===== src/rtl/duty_meter_pkg.sv =====
// Shared constants and helpers for the multi-channel duty/period meter.
// Optional stuck-input timeout is enabled by defining DUTY_METER_TIMEOUT_EN.
package duty_meter_pkg;

  localparam int unsigned DefCh      = 4;
  localparam int unsigned DefCw      = 32;
  localparam int unsigned DefSync    = 2;
  localparam int unsigned DefTimeout = 32'd50_000_000;

  // All-ones value of a cw-bit counter, computed in 32 bits.
  function automatic logic [31:0] sat_max(input int unsigned cw);
    if (cw >= 32) begin
      return 32'hFFFF_FFFF;
    end
    return (32'd1 << cw) - 32'd1;
  endfunction

endpackage


===== src/rtl/duty_meter_ch.sv =====
// One measurement channel: synchroniser, edge detect, saturating counters, result handshake.
// Stuck-input detection exists only when DUTY_METER_TIMEOUT_EN is defined.
module duty_meter_ch
  import duty_meter_pkg::*;
#(
  parameter int unsigned CW      = DefCw,
  parameter int unsigned SYNC    = DefSync,
  parameter int unsigned TIMEOUT = DefTimeout
) (
  input  logic          clk,
  input  logic          reset,
  input  logic          sig,
  input  logic          meas_ack,
  output logic [CW-1:0] high_time,
  output logic [CW-1:0] period,
  output logic          meas_valid,
  output logic          ovf,
  output logic          overrun,
  output logic          stuck,
  output logic          stuck_level
);

  localparam logic [CW-1:0] CntMax = CW'(sat_max(CW));
  localparam logic [CW-1:0] CntOne = {{(CW-1){1'b0}}, 1'b1};

  logic [SYNC-1:0] sync_q;
  logic            lvl_q, rise_q;
  logic [CW-1:0]   period_cnt_q, period_cnt_d, high_cnt_q, high_cnt_d;
  logic [CW-1:0]   period_q, period_d, high_q, high_d;
  logic            armed_q, armed_d, valid_q, valid_d;
  logic            ovf_q, ovf_d, overrun_q, overrun_d;
  logic            per_max, high_max, cap, timeout_hit;

  assign per_max  = (period_cnt_q == CntMax);
  assign high_max = (high_cnt_q == CntMax);
  assign cap      = rise_q & armed_q;

  // rise_q and lvl_q are aligned: rise_q marks the first cycle lvl_q is high.
  always_ff @(posedge clk or negedge reset) begin
    if (!reset) begin
      sync_q <= '0;
      lvl_q  <= 1'b0;
      rise_q <= 1'b0;
    end else begin
      sync_q <= {sync_q[SYNC-2:0], sig};
      lvl_q  <= sync_q[SYNC-1];
      rise_q <= sync_q[SYNC-1] & ~lvl_q;
    end
  end

  always_comb begin
    period_cnt_d = period_cnt_q;
    high_cnt_d   = high_cnt_q;
    armed_d      = armed_q;
    valid_d      = valid_q;
    overrun_d    = overrun_q;
    period_d     = period_q;
    high_d       = high_q;
    ovf_d        = ovf_q;
    if (rise_q) begin
      period_cnt_d = '0;
      high_cnt_d   = CntOne;
      armed_d      = 1'b1;
    end else begin
      if (!per_max) period_cnt_d = period_cnt_q + CntOne;
      if (lvl_q && !high_max) high_cnt_d = high_cnt_q + CntOne;
      if (timeout_hit) armed_d = 1'b0;
    end
    if (cap) begin
      period_d = per_max ? CntMax : period_cnt_q + CntOne;
      high_d   = high_cnt_q;
      ovf_d    = per_max | high_max;
      valid_d  = 1'b1;
    end else if (meas_ack) begin
      valid_d = 1'b0;
    end
    // A capture coinciding with an ack leaves overrun untouched.
    if (cap && valid_q && !meas_ack) begin
      overrun_d = 1'b1;
    end else if (meas_ack && !cap) begin
      overrun_d = 1'b0;
    end
  end

  always_ff @(posedge clk or negedge reset) begin
    if (!reset) begin
      period_cnt_q <= '0;
      high_cnt_q   <= '0;
      armed_q      <= 1'b0;
      valid_q      <= 1'b0;
      overrun_q    <= 1'b0;
      period_q     <= '0;
      high_q       <= '0;
      ovf_q        <= 1'b0;
    end else begin
      period_cnt_q <= period_cnt_d;
      high_cnt_q   <= high_cnt_d;
      armed_q      <= armed_d;
      valid_q      <= valid_d;
      overrun_q    <= overrun_d;
      period_q     <= period_d;
      high_q       <= high_d;
      ovf_q        <= ovf_d;
    end
  end

`ifdef DUTY_METER_TIMEOUT_EN
  logic stuck_q, stuck_d, stuck_lvl_q, stuck_lvl_d;

  assign timeout_hit = !rise_q && !stuck_q && (32'(period_cnt_q) == TIMEOUT - 32'd1);

  always_comb begin
    stuck_d     = stuck_q;
    stuck_lvl_d = stuck_lvl_q;
    if (rise_q) begin
      stuck_d     = 1'b0;
      stuck_lvl_d = 1'b0;
    end else if (timeout_hit) begin
      stuck_d     = 1'b1;
      stuck_lvl_d = lvl_q;
    end
  end

  always_ff @(posedge clk or negedge reset) begin
    if (!reset) begin
      stuck_q     <= 1'b0;
      stuck_lvl_q <= 1'b0;
    end else begin
      stuck_q     <= stuck_d;
      stuck_lvl_q <= stuck_lvl_d;
    end
  end

  assign stuck       = stuck_q;
  assign stuck_level = stuck_lvl_q;
`else
  assign timeout_hit = 1'b0;
  assign stuck       = 1'b0;
  assign stuck_level = 1'b0;
`endif

  assign high_time  = high_q;
  assign period     = period_q;
  assign meas_valid = valid_q;
  assign ovf        = ovf_q;
  assign overrun    = overrun_q;

endmodule


===== src/rtl/duty_meter_mc.sv =====
// Multi-channel duty/period meter top: one duty_meter_ch per channel, outputs packed by channel.
// Define DUTY_METER_TIMEOUT_EN to build the stuck-input timeout.
module duty_meter_mc
  import duty_meter_pkg::*;
#(
  parameter int unsigned CH      = DefCh,
  parameter int unsigned CW      = DefCw,
  parameter int unsigned SYNC    = DefSync,
  parameter int unsigned TIMEOUT = DefTimeout
) (
  input  logic             clk,
  input  logic             reset,
  input  logic [CH-1:0]    sig,
  input  logic [CH-1:0]    meas_ack,
  output logic [CH*CW-1:0] high_time,
  output logic [CH*CW-1:0] period,
  output logic [CH-1:0]    meas_valid,
  output logic [CH-1:0]    ovf,
  output logic [CH-1:0]    overrun,
  output logic [CH-1:0]    stuck,
  output logic [CH-1:0]    stuck_level
);

  for (genvar n = 0; n < CH; n++) begin : g_ch
    duty_meter_ch #(
      .CW     (CW),
      .SYNC   (SYNC),
      .TIMEOUT(TIMEOUT)
    ) u_ch (
      .clk        (clk),
      .reset      (reset),
      .sig        (sig[n]),
      .meas_ack   (meas_ack[n]),
      .high_time  (high_time[n*CW +: CW]),
      .period     (period[n*CW +: CW]),
      .meas_valid (meas_valid[n]),
      .ovf        (ovf[n]),
      .overrun    (overrun[n]),
      .stuck      (stuck[n]),
      .stuck_level(stuck_level[n])
    );
  end

endmodule


===== config.mk =====
export PLATFORM = asap7
export DESIGN_NAME = duty_meter_mc
export DESIGN_NICKNAME = d
export VERILOG_FILES = /design/src/rtl/duty_meter_pkg.sv /design/src/rtl/duty_meter_ch.sv /design/src/rtl/duty_meter_mc.sv
export SDC_FILE = /design/constraint.sdc
export NUM_CORES = 1
export LEC_CHECK = 0
export BUFFER_PORTS_ARGS = -buffer_cell BUFx2_ASAP7_75t_R
export CORE_UTILIZATION = 45
export CORNER = BC
export CTS_BUF_LIST = BUFx16f_ASAP7_75t_R
export DETAILED_ROUTE_END_ITERATION = 16
export GPL_TIMING_DRIVEN = 0
export PLACE_DENSITY = 0.65
export SLEW_MARGIN = 20
export SYNTH_ARGS = -nofsm -noshare
export SYNTH_HDL_FRONTEND = slang
export SYNTH_SLANG_ARGS = --single-unit

===== constraint.sdc =====
# times in ps, capacitances in fF
create_clock -name clk -period 490 [get_ports clk]
set_input_delay 98 -clock clk [delete_from_list [all_inputs] [get_ports clk]]
set_output_delay 98 -clock clk [all_outputs]
set_load 0.5 [all_outputs]

# After elaboration in Yosys (flattened, before gate mapping)
# Index checks and enable logic that the tools add are counted.
[classes]
n_addsub = 8
n_eq_ne = 12
mux = 40
bitwise_logic = 16
reduce_logical = 40
[ops]
columns = ["op", "count"]
rows = [
  ["two-way mux 32 bit", 20],
  ["adder 32 x 1 -> 32 bit, second input constant", 8],
  ["== test 32 bit, second input constant", 8],
  ["nonzero test 2 bit", 12],
  ["two-way mux 1 bit", 20],
  ["logical AND 1 bit", 16],
  ["zero test 1 bit", 12],
  ["AND 1 bit", 8],
  ["inequality test 2 x 1 -> 1 bit, second input constant", 4],
  ["NOT 1 bit", 4],
  ["bitwise OR 1 bit", 4],
]
[totals]
ff_bits = 544
inputBits = 10
output_inout_bits = 276
elab_cells = 160

# Logic depth before layout (Yosys ltp)
# Gate-level depths: netlist of run 1.
[logic_depth]
word_depth = 5
mapped_depth = 10
depth_no_buf = 6

# Modules after synthesis
# A second synthesis of run 1 with hierarchy kept.
[hier_totals]
hier_cells = 2406
hier_area_um2 = 380.130
[modules_own_cells]
columns = ["mod", "n_inst", "cells_each", "area_each_um2", "seq_area_each_um2"]
rows = [
  ["duty_meter_ch at g_ch[1].u_ch ...", 3, 594, 94.085, 51.555],
  ["duty_meter_ch at g_ch[0].u_ch", 1, 624, 97.876, 51.555],
]

# Worst setup path before layout of run 1
# No wires, ideal clock.
[synth_timing]
kind = "reg-to-reg"
start = "register g_ch[1].u_ch.period_cnt_q[0]"
end = "register g_ch[1].u_ch.period_q[25]"
setup_time_ps = 14.7
arrival_ps = 254.6
required_ps = 475.3
path_slack_ps = 220.7
stages_incl_launch_ff = 7
path_buffers = 0
synth_period_minus_slack_ps = 269.3
cell_sequence = "DFFASRHQNx1 > OR5x1 > OR4x2 > OR4x1 > OR4x1 > XOR2x2 > OA22x2"
[synth_between]
elab_chain_len = 2
elab_cells_between_ends = 3
classes_between = "add/sub: 1; eq/ne: 1; mux: 1"
[synth_rtl]
columns = ["item", "line", "source"]
rows = [
  ["start, declared", "duty_meter_ch.sv:28", "logic [CW-1:0] period_cnt_q, period_cnt_d, high_cnt_q, high_cnt_d;"],
  ["start signal, assigned", "duty_meter_ch.sv:96", "period_cnt_q <= period_cnt_d;"],
  ["adder 32 x 1 -> 32 bit or == test 32 bit (tied branches)", "duty_meter_ch.sv:70, duty_meter_ch.sv:34", ""],
  ["two-way mux 32 bit (*)", "duty_meter_ch.sv:70", "period_d = per_max ? CntMax : period_cnt_q + CntOne;"],
  ["end signal, assigned", "duty_meter_ch.sv:101", "period_q <= period_d;"],
  ["end, declared", "duty_meter_ch.sv:29", "logic [CW-1:0] period_q, period_d, high_q, high_d;"],
]
# Mark *: on every way between the ends. The rest lies on a longest branch, timed or not.
# A chain may end at the register's enable or synchronous reset.

# Worst setup path in the final report of run 1
[layout_timing]
start = "register g_ch[2].u_ch.period_cnt_q[0]"
end = "register g_ch[2].u_ch.period_q[12]"
[layout_between]
elab_chain_len = 2
elab_cells_between_ends = 3
classes_between = "add/sub: 1; eq/ne: 1; mux: 1"
[layout_rtl]
columns = ["item", "line"]
rows = [
  ["start, declared", "duty_meter_ch.sv:28"],
  ["start signal, assigned", "duty_meter_ch.sv:96"],
  ["adder 32 x 1 -> 32 bit or == test 32 bit (tied branches)", "duty_meter_ch.sv:70, duty_meter_ch.sv:34"],
  ["two-way mux 32 bit (*)", "duty_meter_ch.sv:70"],
  ["end signal, assigned", "duty_meter_ch.sv:101"],
  ["end, declared", "duty_meter_ch.sv:29"],
]
# Marked as above.

==> impl_metrics.toml, run 1 <==
[status]
status = "finished clean"

[floorplan]
ios = 286
coreArea_um2 = 825.3
die_h_um = 30.90
start_util_pct = 45.54
rows = 106
dieWidth_um = 30.90
dieArea_um2 = 954.7

[synth]
yosysWarningCount = 1
ys.flop_type = "DFFASRHQNx1"
syn_area_per_cell_um2 = 0.1596
synth_cell_type_count = 37
syn_area_um2 = 375.8
synth_seq_area_share_pct = 54.87
async_flop_share_pct = 100.0
ys_ff_latch = 544
synth_cells = 2355

[clock_tree]
clockBufferDepth = 3
h-tree-depth = 1
postCtsSetupRepairBufs = 0
clock-root-buffer = "BUFx16f"
cts_inserted_buffers = 30
ctsHoldBuffers = 0
cts_tree = "done"
post_cts_resized = 0
clk_pin_slew_ps = 18
clk_latency_ps = 70
cts.sinks = 544

[route]
drc = 0
drt_first_pass_iters = 4
drt_iter0_drc = 584
wl_per_cell_um = 2.181
drtAntennaViolNets = 0
wirelength_m2_um = 2934
routed_via_density = 7.103
wl_m4_um = 709
m3WireLength_um = 3802
vias = 24920
wl_um = 7650

[timing]
maxSlewViolCount = 0
finalSetupTns_ps = 0
period_minus_slack_ps = 298.3
worst_slack_ps = 191.7
hold_ws_ps = 27.23
fin_crit_sh_pct = 60.87
worstMarginPinSlew_ps = 266.4
skew_ps = 10.56
fmax_mhz = 3353
maxSlewHeadroom_pct = 16.75
finalHoldViolations = 0
finalSetupViolCount = 0
rsz0062_at_grt = "false"

[worst_setup_path]
cp-start-kind = "flip-flop"
rr_startpoint = "g_ch[2].u_ch.period_cnt_q[0]"
crit_type = "flip-flop to flip-flop"
critPathSlowestCell = "DFFASRHQNx1"
cp_top_family = "simple AND/OR/NAND/NOR gates"
crit_buf_inv = 2
cp_max_fo = 10
startpoint = "g_ch[2].u_ch.period_cnt_q[0]"
worstPathArrival_ps = 347
cpPeakStageDelay_ps = 60
required_ps = 539
crit_path_end_kind = "flip-flop"
path_cells = "OR5x1 > OR3x1 > OR3x2 > OR2x2 > AND2x2 > BUFx6f > BUFx4f > AOI22x1"

[run]
cap_violations = 0

[finish]
n_antenna_cell = 0
final_cells = 3508
drive_above_1_share_pct = 30.94
fin_nets = 3230
area_delta_synth_final_pct = 17.52

[hold_path]
hp-class = "input pin to flip-flop"
hold_start = "sig[1]"

[global_route]
grt_max_degree = 93
grt_pass1_wl_um = 12120
grt_overflow_total = 0
grt_use_total_pct = 9.454
grt_pass1_vias = 23080

[power_and_ir_drop]
irDropWorstVdd_mv = 5.178
p_leak_uw = 0.1998
pwr_density_cell_mw_per_mm2 = 7580

[place]
gp_congestion = 0.5725
place_inst = 3454
dp_slack_ps = 201.6
io_buffers = 277
dp_hpwl_um = 5689
-- worst paths after layout --
check / end / slack, ps / depth (start not counted)
max: g_ch[2].u_ch.period[12] / 192 / 8
min: g_ch[1].u_ch.sync_q[0] / 27 / 1
max reg2reg: g_ch[2].u_ch.period[12] / 192 / 8
min reg2reg: g_ch[3].u_ch.lvl_q / 28 / 1
max in group asynchronous: g_ch[3].u_ch.high_time[17] / 192 / 4
min in group asynchronous: g_ch[1].u_ch.high_cnt_q[24] / 34 / 1
-- stage by stage --
step	total power, µW	instance area, µm²	util (%)
after floorplan	1923	399.9	-
after global placement	2184	427.8	51.84
after detailed placement	2171	429.9	52.09
after CTS	3377	441.7	53.52
after global routing	3459	441.7	53.52
final	3348	441.7	53.52
-- flip-flops by register name, indices dropped and copies added (netlist names) --
| name | count |
|---|---|
| g_ch.u_ch.period_cnt_q | 128 |
| g_ch.u_ch.ovf | 4 |
| g_ch.u_ch.meas_valid | 4 |
| g_ch.u_ch.lvl_q | 4 |
| g_ch.u_ch.period | 128 |
| g_ch.u_ch.armed_q | 4 |
| g_ch.u_ch.high_time | 128 |
| g_ch.u_ch.high_cnt_q | 128 |
| g_ch.u_ch.overrun | 4 |
| g_ch.u_ch.rise_q | 4 |
| g_ch.u_ch.sync_q | 8 |
-- layout by cell type, fill, tap and decap left out, types with 39 or more instances in the layout --
cell	synthesis	final
OA22x2	74	74
XOR2x2	50	50
AOI22x1	42	42
OAI21x1	92	92
OR3x1	139	139
AND3x1	51	51
NAND2x1	194	194
DFFASRHQNx1	544	544
OR2x2	63	63
AO21x1	62	62
AND2x2	48	48
XNOR2x2	39	39
INVx1	309	311
BUFx2	132	408
AOI21x1	64	64
TIEHIx1	1	544
NOR2x1	42	42
OR4x1	82	82
OA21x2	210	210
-- Yosys cell counts (51+ instances only) --
master         n  area, µm²
DFFASRHQNx1  544      206.2
AOI21x1       64      7.465
OAI21x1       92      10.73
INVx1        309      13.52
OR4x1         82      8.369
OR2x2         63      5.511
AND3x1        51      4.461
BUFx2        132      9.623
AO21x1        62      5.424
OA21x2       210      21.43
OA22x2        74      10.79
OR3x1        139      12.16
NAND2x1      194      16.97
-- cell families after synthesis --
logic type	synth area share, %
AND/OR/NAND/NOR	16.84
AO/OA/AOI/OAI	17.79
other	0.02328
buffers and inverters	6.638
XOR/XNOR	3.845
flip-flops	54.87
-- layout make-up --
cell class / instances / area, µm²
Inverter: 309 / 13.52
Multi-Input combinational cell: 1350 / 144.6
Buffer: 150 / 11.43
Tap cell: 266 / 7.757
Fill cell: 4196 / 383.6
Tie cell: 552 / 24.14
Timing Repair Buffer: 283 / 22.22
Sequential cell: 544 / 206.2
Clock buffer: 31 / 9.944
Clock inverter: 23 / 1.866
-- layer usage --
layer	part of all wire, %	track usage, %
M2	38	22.73
M7	0	0
M5	2.7	1.516
M4	9.3	2.489
M6	0	0
M3	50	19.60
-- power by group --
| part | total, µW | switching [µW] | internal [µW] |
|---|---|---|---|
| Combinational | 657 | 330 | 327 |
| Sequential | 1480 | 97.6 | 1380 |
| Clock | 1210 | 606 | 602 |
(Power assumes the default switching activity.)
==> run 2, diff against run 1 <==
--- a/config.mk
+++ b/config.mk
@@ -11,7 +11,7 @@
 export CTS_BUF_LIST = BUFx16f_ASAP7_75t_R
 export DETAILED_ROUTE_END_ITERATION = 16
 export GPL_TIMING_DRIVEN = 0
-export PLACE_DENSITY = 0.65
+export PLACE_DENSITY = 0.68
 export SLEW_MARGIN = 20
 export SYNTH_ARGS = -nofsm -noshare
 export SYNTH_HDL_FRONTEND = slang
==> constraint.sdc (replaced) <==
# times in ps, capacitances in fF
create_clock -name clk -period 258 [get_ports clk]
set_input_delay 51.6 -clock clk [delete_from_list [all_inputs] [get_ports clk]]
set_output_delay 51.6 -clock clk [all_outputs]
set_load 0.5 [all_outputs]
==> impl_metrics.toml, run 2 (same netlist as run 1, synthesis figures left out) <==
[status]
status = "finished with violations"
violations = "setup timing"

[route]
wl_um = 7847
drt_iter0_drc = 650
wl_m4_um = 791
wl_per_cell_um = 2.146
drt_first_pass_iters = 4
wirelength_m2_um = 2875
m3WireLength_um = 4009
vias = 25510
routed_via_density = 6.977
drc = 0
drtAntennaViolNets = 0

[clock_tree]
cts_inserted_buffers = 30
clock-root-buffer = "BUFx16f"
cts_tree = "done"
clk_pin_slew_ps = 14
cts.sinks = 544
h-tree-depth = 1
clockBufferDepth = 3
clk_latency_ps = 66

[place]
place_inst = 3454
dp_hpwl_um = 5702
place_area_um2 = 430.4
io_buffers = 277
gp_congestion = 0.5772

[worst_setup_path]
cp.depth = 7
rr_startpoint = "g_ch[3].u_ch.high_cnt_q[4]"
startpoint = "g_ch[3].u_ch.high_cnt_q[4]"
cp_max_fo = 4
required_ps = 308
critPathSlowestCell = "DFFASRHQNx1"
crit_path_end_kind = "flip-flop"
r2r-end = "g_ch[3].u_ch.high_cnt_q[31]"
worstPathArrival_ps = 309
cp-start-kind = "flip-flop"
crit_type = "flip-flop to flip-flop"
r2r_slack_ps = -2
path_cells = "OR5x1 > OR4x2 > OR3x1 > OR4x2 > BUFx6f > OR3x1 > AOI21x1"
reg2regPathDepth = 7
cpPeakStageDelay_ps = 48
crit_buf_inv = 1
cp_top_family = "simple AND/OR/NAND/NOR gates"

[timing]
worstMarginPinSlew_ps = 190.5
finalSetupViolCount = 2
fmax_mhz = 3848
finalHoldViolations = 0
period_minus_slack_ps = 259.9
maxSlewViolCount = 0
hold_ws_ps = 8.379
rsz0062_at_grt = "true"
skew_ps = 8.522
fin_crit_sh_pct = 100.7
maxSlewHeadroom_pct = 40.48
worst_slack_ps = -1.858

[global_route]
grt_max_degree = 100
grt_overflow_total = 0
grt_pass1_wl_um = 12370
grt_use_total_pct = 9.631
grt_pass1_vias = 23460

[run]
cap_violations = 0

[hold_path]
hp-class = "input pin to asynchronous set/reset pin"

[floorplan]
dieWidth_um = 30.90
die_h_um = 30.90
dieArea_um2 = 954.7
coreArea_um2 = 825.3
rows = 106
start_util_pct = 45.54
ios = 286

[finish]
area_delta_synth_final_pct = 21.55
fin_area_um2 = 456.8
n_antenna_cell = 0
layout_common_cells = "544 x DFFASRHQNx1, 544 x TIEHIx1, 411 x BUFx2"
drive_above_1_share_pct = 34.57
fin_nets = 3377
final_cells = 3656

[power_and_ir_drop]
pwr_density_cell_mw_per_mm2 = 14170
irDropWorstVdd_mv = 9.825
p_leak_uw = 0.2219
## run 2: area by class of cell
type                            count  area (µm²)
Tie cell                          552       24.14
Sequential cell                   544       206.2
Multi-Input combinational cell   1350       145.6
Inverter                          309       13.52
Tap cell                          266       7.757
Buffer                            148       12.50
Fill cell                        4181       368.5
Clock buffer                       31       9.944
Timing Repair Buffer              432       35.08
Clock inverter                     24       2.114
## run 2: worst register-to-register path: stages, from the launching register on
cell,delay [ps]
DFFASRHQNx1,48
OR5x1,43
OR4x2,41
OR3x1,26
OR4x2,36
BUFx6f,16
OR3x1,24
AOI21x1,10
## run 2: power breakdown
group / internal, µW / switching (µW) / total, µW
Sequential: 2630 / 141 / 2770
Combinational: 700 / 698 / 1400
Clock: 1140 / 1160 / 2300
Total: 4470 / 2000 / 6470
## run 2: metal layers
metal | up-vias | global-route usage [%] | part of all wire (%)
M1 | 9310 | - | -
M2 | 14680 | 22.52 | 37
M3 | 1326 | 20.39 | 51
M4 | 197 | 2.753 | 10
M5 | 0 | 1.433 | 2.2
M6 | 0 | 0 | 0
M7 | - | 0 | 0
## run 2: worst max path at each step
stage	endpoint	slack, ps
2_1_floorplan	g_ch[1].u_ch.period[25]	-4
3_3_place_gp	g_ch[3].u_ch.high_time[18]	-540
3_5_place_dp	g_ch[0].u_ch.period[21]	-26
4_1_cts	g_ch[3].u_ch.high_cnt_q[27]	-6
5_1_grt	g_ch[3].u_ch.high_cnt_q[31]	-8
6_report	g_ch[3].u_ch.high_cnt_q[31]	-2
## run 2: per-stage QoR
step / TNS, ps / total power, µW / setup slack, ps / util, %
after global routing: -30.62 / 6682 / -8.229 / 55.35
after floorplan: -9.613 / 3655 / -4.107 / -
after global placement: -261838 / 4150 / -540.2 / 51.90
after detailed placement: -3289 / 4128 / -25.88 / 52.15
final: -2.883 / 6472 / -1.858 / 55.35
after CTS: -15.40 / 6500 / -6.397 / 54.69
## run 2: what timing repair did
action                                  CTS  global route
endpoints found under the setup margin  261           166
hold buffers                             20             0
hold endpoints to repair                 38             0
setup buffers                            74            55
pin swaps                                27            30
resized for setup                        29            20
==> run 3, diff against run 2 <==
--- a/config.mk
+++ b/config.mk
@@ -5,6 +5,7 @@
 export SDC_FILE = /design/constraint.sdc
 export NUM_CORES = 1
 export LEC_CHECK = 0
+export ABC_CLOCK_PERIOD_IN_PS = 258
 export BUFFER_PORTS_ARGS = -buffer_cell BUFx2_ASAP7_75t_R
 export CORE_UTILIZATION = 45
 export CORNER = BC
@@ -15,4 +16,6 @@
 export SLEW_MARGIN = 20
 export SYNTH_ARGS = -nofsm -noshare
 export SYNTH_HDL_FRONTEND = slang
+export SYNTH_HIERARCHICAL = 1
+export SYNTH_MINIMUM_KEEP_SIZE = 0
 export SYNTH_SLANG_ARGS = --single-unit
==> impl_metrics.toml, run 3 <==
[status]
status = "finished clean"

[route]
m3WireLength_um = 4103
drc = 0
wl_um = 8110
wirelength_m2_um = 3002
routed_via_density = 7.079
drt_first_pass_iters = 4
drtAntennaViolNets = 0
drt_iter0_drc = 551
wl_m4_um = 794
vias = 26120
wl_per_cell_um = 2.198

[place]
io_buffers = 277
dp_hpwl_um = 5954
place_inst = 3500
dp_slack_ps = -28.02
gp_congestion = 0.5655

[timing]
skew_ps = 10.16
finalSetupViolCount = 0
finalSetupTns_ps = 0
worst_slack_ps = 1.308
period_minus_slack_ps = 256.7
maxSlewHeadroom_pct = 10.45
maxSlewViolCount = 0
fin_crit_sh_pct = 99.49
worstMarginPinSlew_ps = 286.6
rsz0062_at_grt = "false"
finalHoldViolations = 0
fmax_mhz = 3896

[clock_tree]
cts_inserted_buffers = 30
clk_latency_ps = 69
cts.sinks = 544
clk_pin_slew_ps = 14
clockBufferDepth = 3
cts_tree = "done"
h-tree-depth = 1
clock-root-buffer = "BUFx16f"

[worst_setup_path]
critPathMostFrequentCell = "BUFx6f"
rr_startpoint = "g_ch[0].u_ch/period_cnt_q[4]"
crit_path_end_kind = "flip-flop"
critPathSlowestCell = "DFFASRHQNx1"
path_cells = "OR5x1 > BUFx6f > OR3x1 > BUFx6f > OR4x1 > BUFx6f > AND2x4 > BUFx6f > AOI22x1"
cpPeakStageDelay_ps = 44
cp_max_fo = 10
required_ps = 305
r2r_slack_ps = 1
crit_type = "flip-flop to flip-flop"
r2r-end = "g_ch[0].u_ch/period[9]"
cp-start-kind = "flip-flop"
cp_top_family = "simple AND/OR/NAND/NOR gates"
crit_buf_inv = 4
worstPathArrival_ps = 303
reg2regPathDepth = 9

[power_and_ir_drop]
pwr_density_cell_mw_per_mm2 = 14270
p_leak_uw = 0.2174
irDropWorstVdd_mv = 8.305

[synth]
yosys.area_share.simple_pct = 18.30
synth_common_cells = "544 x DFFASRHQNx1, 334 x INVx1, 215 x NAND2x1"
yosysWarningCount = 36
synth.top_cell.area_share_pct = 54.25
syn_area_per_cell_um2 = 0.1580
ys.flop_type = "DFFASRHQNx1"
synth_compound_area_share_pct = 17.24
async_flop_share_pct = 100.0
yosysMostFrequentCell = "DFFASRHQNx1"
syn_area_um2 = 380.1
yosys-top-cells-area = "DFFASRHQNx1 54%, NAND2x1 4.9%, OA21x2 4.6%"
synth_area_leader_cell = "DFFASRHQNx1"
ys_ff_latch = 544
synth_cells = 2406
synth_cell_type_count = 36
synth-xor-area-share_pct = 3.429
synth_seq_area_share_pct = 54.25
synth_comb_area_leader = "simple AND/OR/NAND/NOR gates"
synthAdderAreaFrac_pct = 0

[finish]
drive_above_1_share_pct = 29.57
register_area_um2 = 206.2
final_cells = 3690
fillers = 4319
multi_input_area_um2 = 148.4
area_delta_synth_final_pct = 20.72
n_antenna_cell = 0
fin_nets = 3408
layout_common_cells = "544 x DFFASRHQNx1, 544 x TIEHIx1, 407 x BUFx2"

[global_route]
grt_pass1_wl_um = 12670
grt_pass1_vias = 23670
grt_max_degree = 104
grt_use_total_pct = 9.863
grt_overflow_total = 0

[hold_path]
min_to = "g_ch[1].u_ch/meas_valid"
hp-class = "input pin to flip-flop"
hold_path_depth = 3
hold_start = "meas_ack[1]"

[floorplan]
ios = 286
coreArea_um2 = 837.8
start_util_pct = 45.38
dieWidth_um = 31.06
dieArea_um2 = 965.0
die_h_um = 31.06
rows = 107

[run]
cap_violations = 0
-- run 3: cell count changes after synthesis, sizes merged, moves of 25 or more --
cell / change
AOI21: +55
AOI22: +59
INV: +25
OA21: -39
OA22: -73
XOR2: -25
-- run 3: through the flow --
stage / instance area (µm²) / total power (µW) / hold WS, ps / util, %
final: 458.9 / 6550 / 7.197 / 54.78
after global routing: 458.9 / 6762 / 3.754 / 54.78
after CTS: 453.9 / 6554 / 0.4380 / 54.18
after detailed placement: 434.4 / 4135 / 31.36 / 51.85
after global placement: 432.7 / 4160 / 31.15 / 51.65
after floorplan: 404.7 / 3657 / 30.83 / -
-- run 3: routing by layer --
layer | share of wire (%) | GRT usage [%]
M6 | 0 | 0
M2 | 37 | 23.60
M4 | 9.8 | 2.347
M7 | 0 | 0
M5 | 2.6 | 1.465
M3 | 51 | 20.77
-- run 3: worst register-to-register path, delay by kind of cell (launching register included) --
family,cells,stage delay [ps]
AOI/OAI and AO/OA,1,16
buffers and inverters,4,68
DFF,1,44
and+or+nand+nor,4,110
-- run 3: timing repair --
item,4_1_cts,5_1_grt
hold buffers,21,1
pin swaps,15,12
hold endpoints to repair,37,1
resized for setup,7,10
setup endpoints to repair,198,114
setup buffers,58,54
-- run 3: worst max-delay path by stage --
stage / start / endpoint / slack [ps] / cells after the start
floorplan: g_ch[1].u_ch/period_cnt_q[0] / g_ch[1].u_ch/period[25] / -6 / 7
global placement: reset / g_ch[3].u_ch/sync_q[1] / -544 / 1
detailed placement: g_ch[1].u_ch/period_cnt_q[0] / g_ch[1].u_ch/period[25] / -28 / 9
CTS: g_ch[1].u_ch/high_cnt_q[10] / g_ch[1].u_ch/high_cnt_q[24] / 0.3 / 7
global route: g_ch[0].u_ch/period_cnt_q[4] / g_ch[0].u_ch/period[23] / 0.06 / 9
finish: g_ch[0].u_ch/period_cnt_q[4] / g_ch[0].u_ch/period[9] / 1 / 9
-- run 3: kinds of logic after synthesis --
kind of cell,count (synthesis)
flip-flops,544
buffers and inverters,467
other,8
AO/OA/AOI/OAI,560
XOR/XNOR,81
AND/OR/NAND/NOR,746
-- run 3: layout make-up --
cell class	count	area share, %
flip-flops and latches	544	44.94
clock inverters	26	0.6354
well taps	268	1.703
plain buffers	133	2.558
clock buffers	30	2.097
repair buffers	416	7.282
inverters	334	3.184
multi-input cells	1387	32.34
tie cells	552	5.261
-- run 3: report_power, final --
group          leakage [µW]  internal (µW)  switching (µW)  total, µW
Combinational         0.146            685             711       1400
Clock                0.0116           1130            1220       2350
Sequential           0.0595           2620             175       2800
Total                 0.217           4440            2110       6550
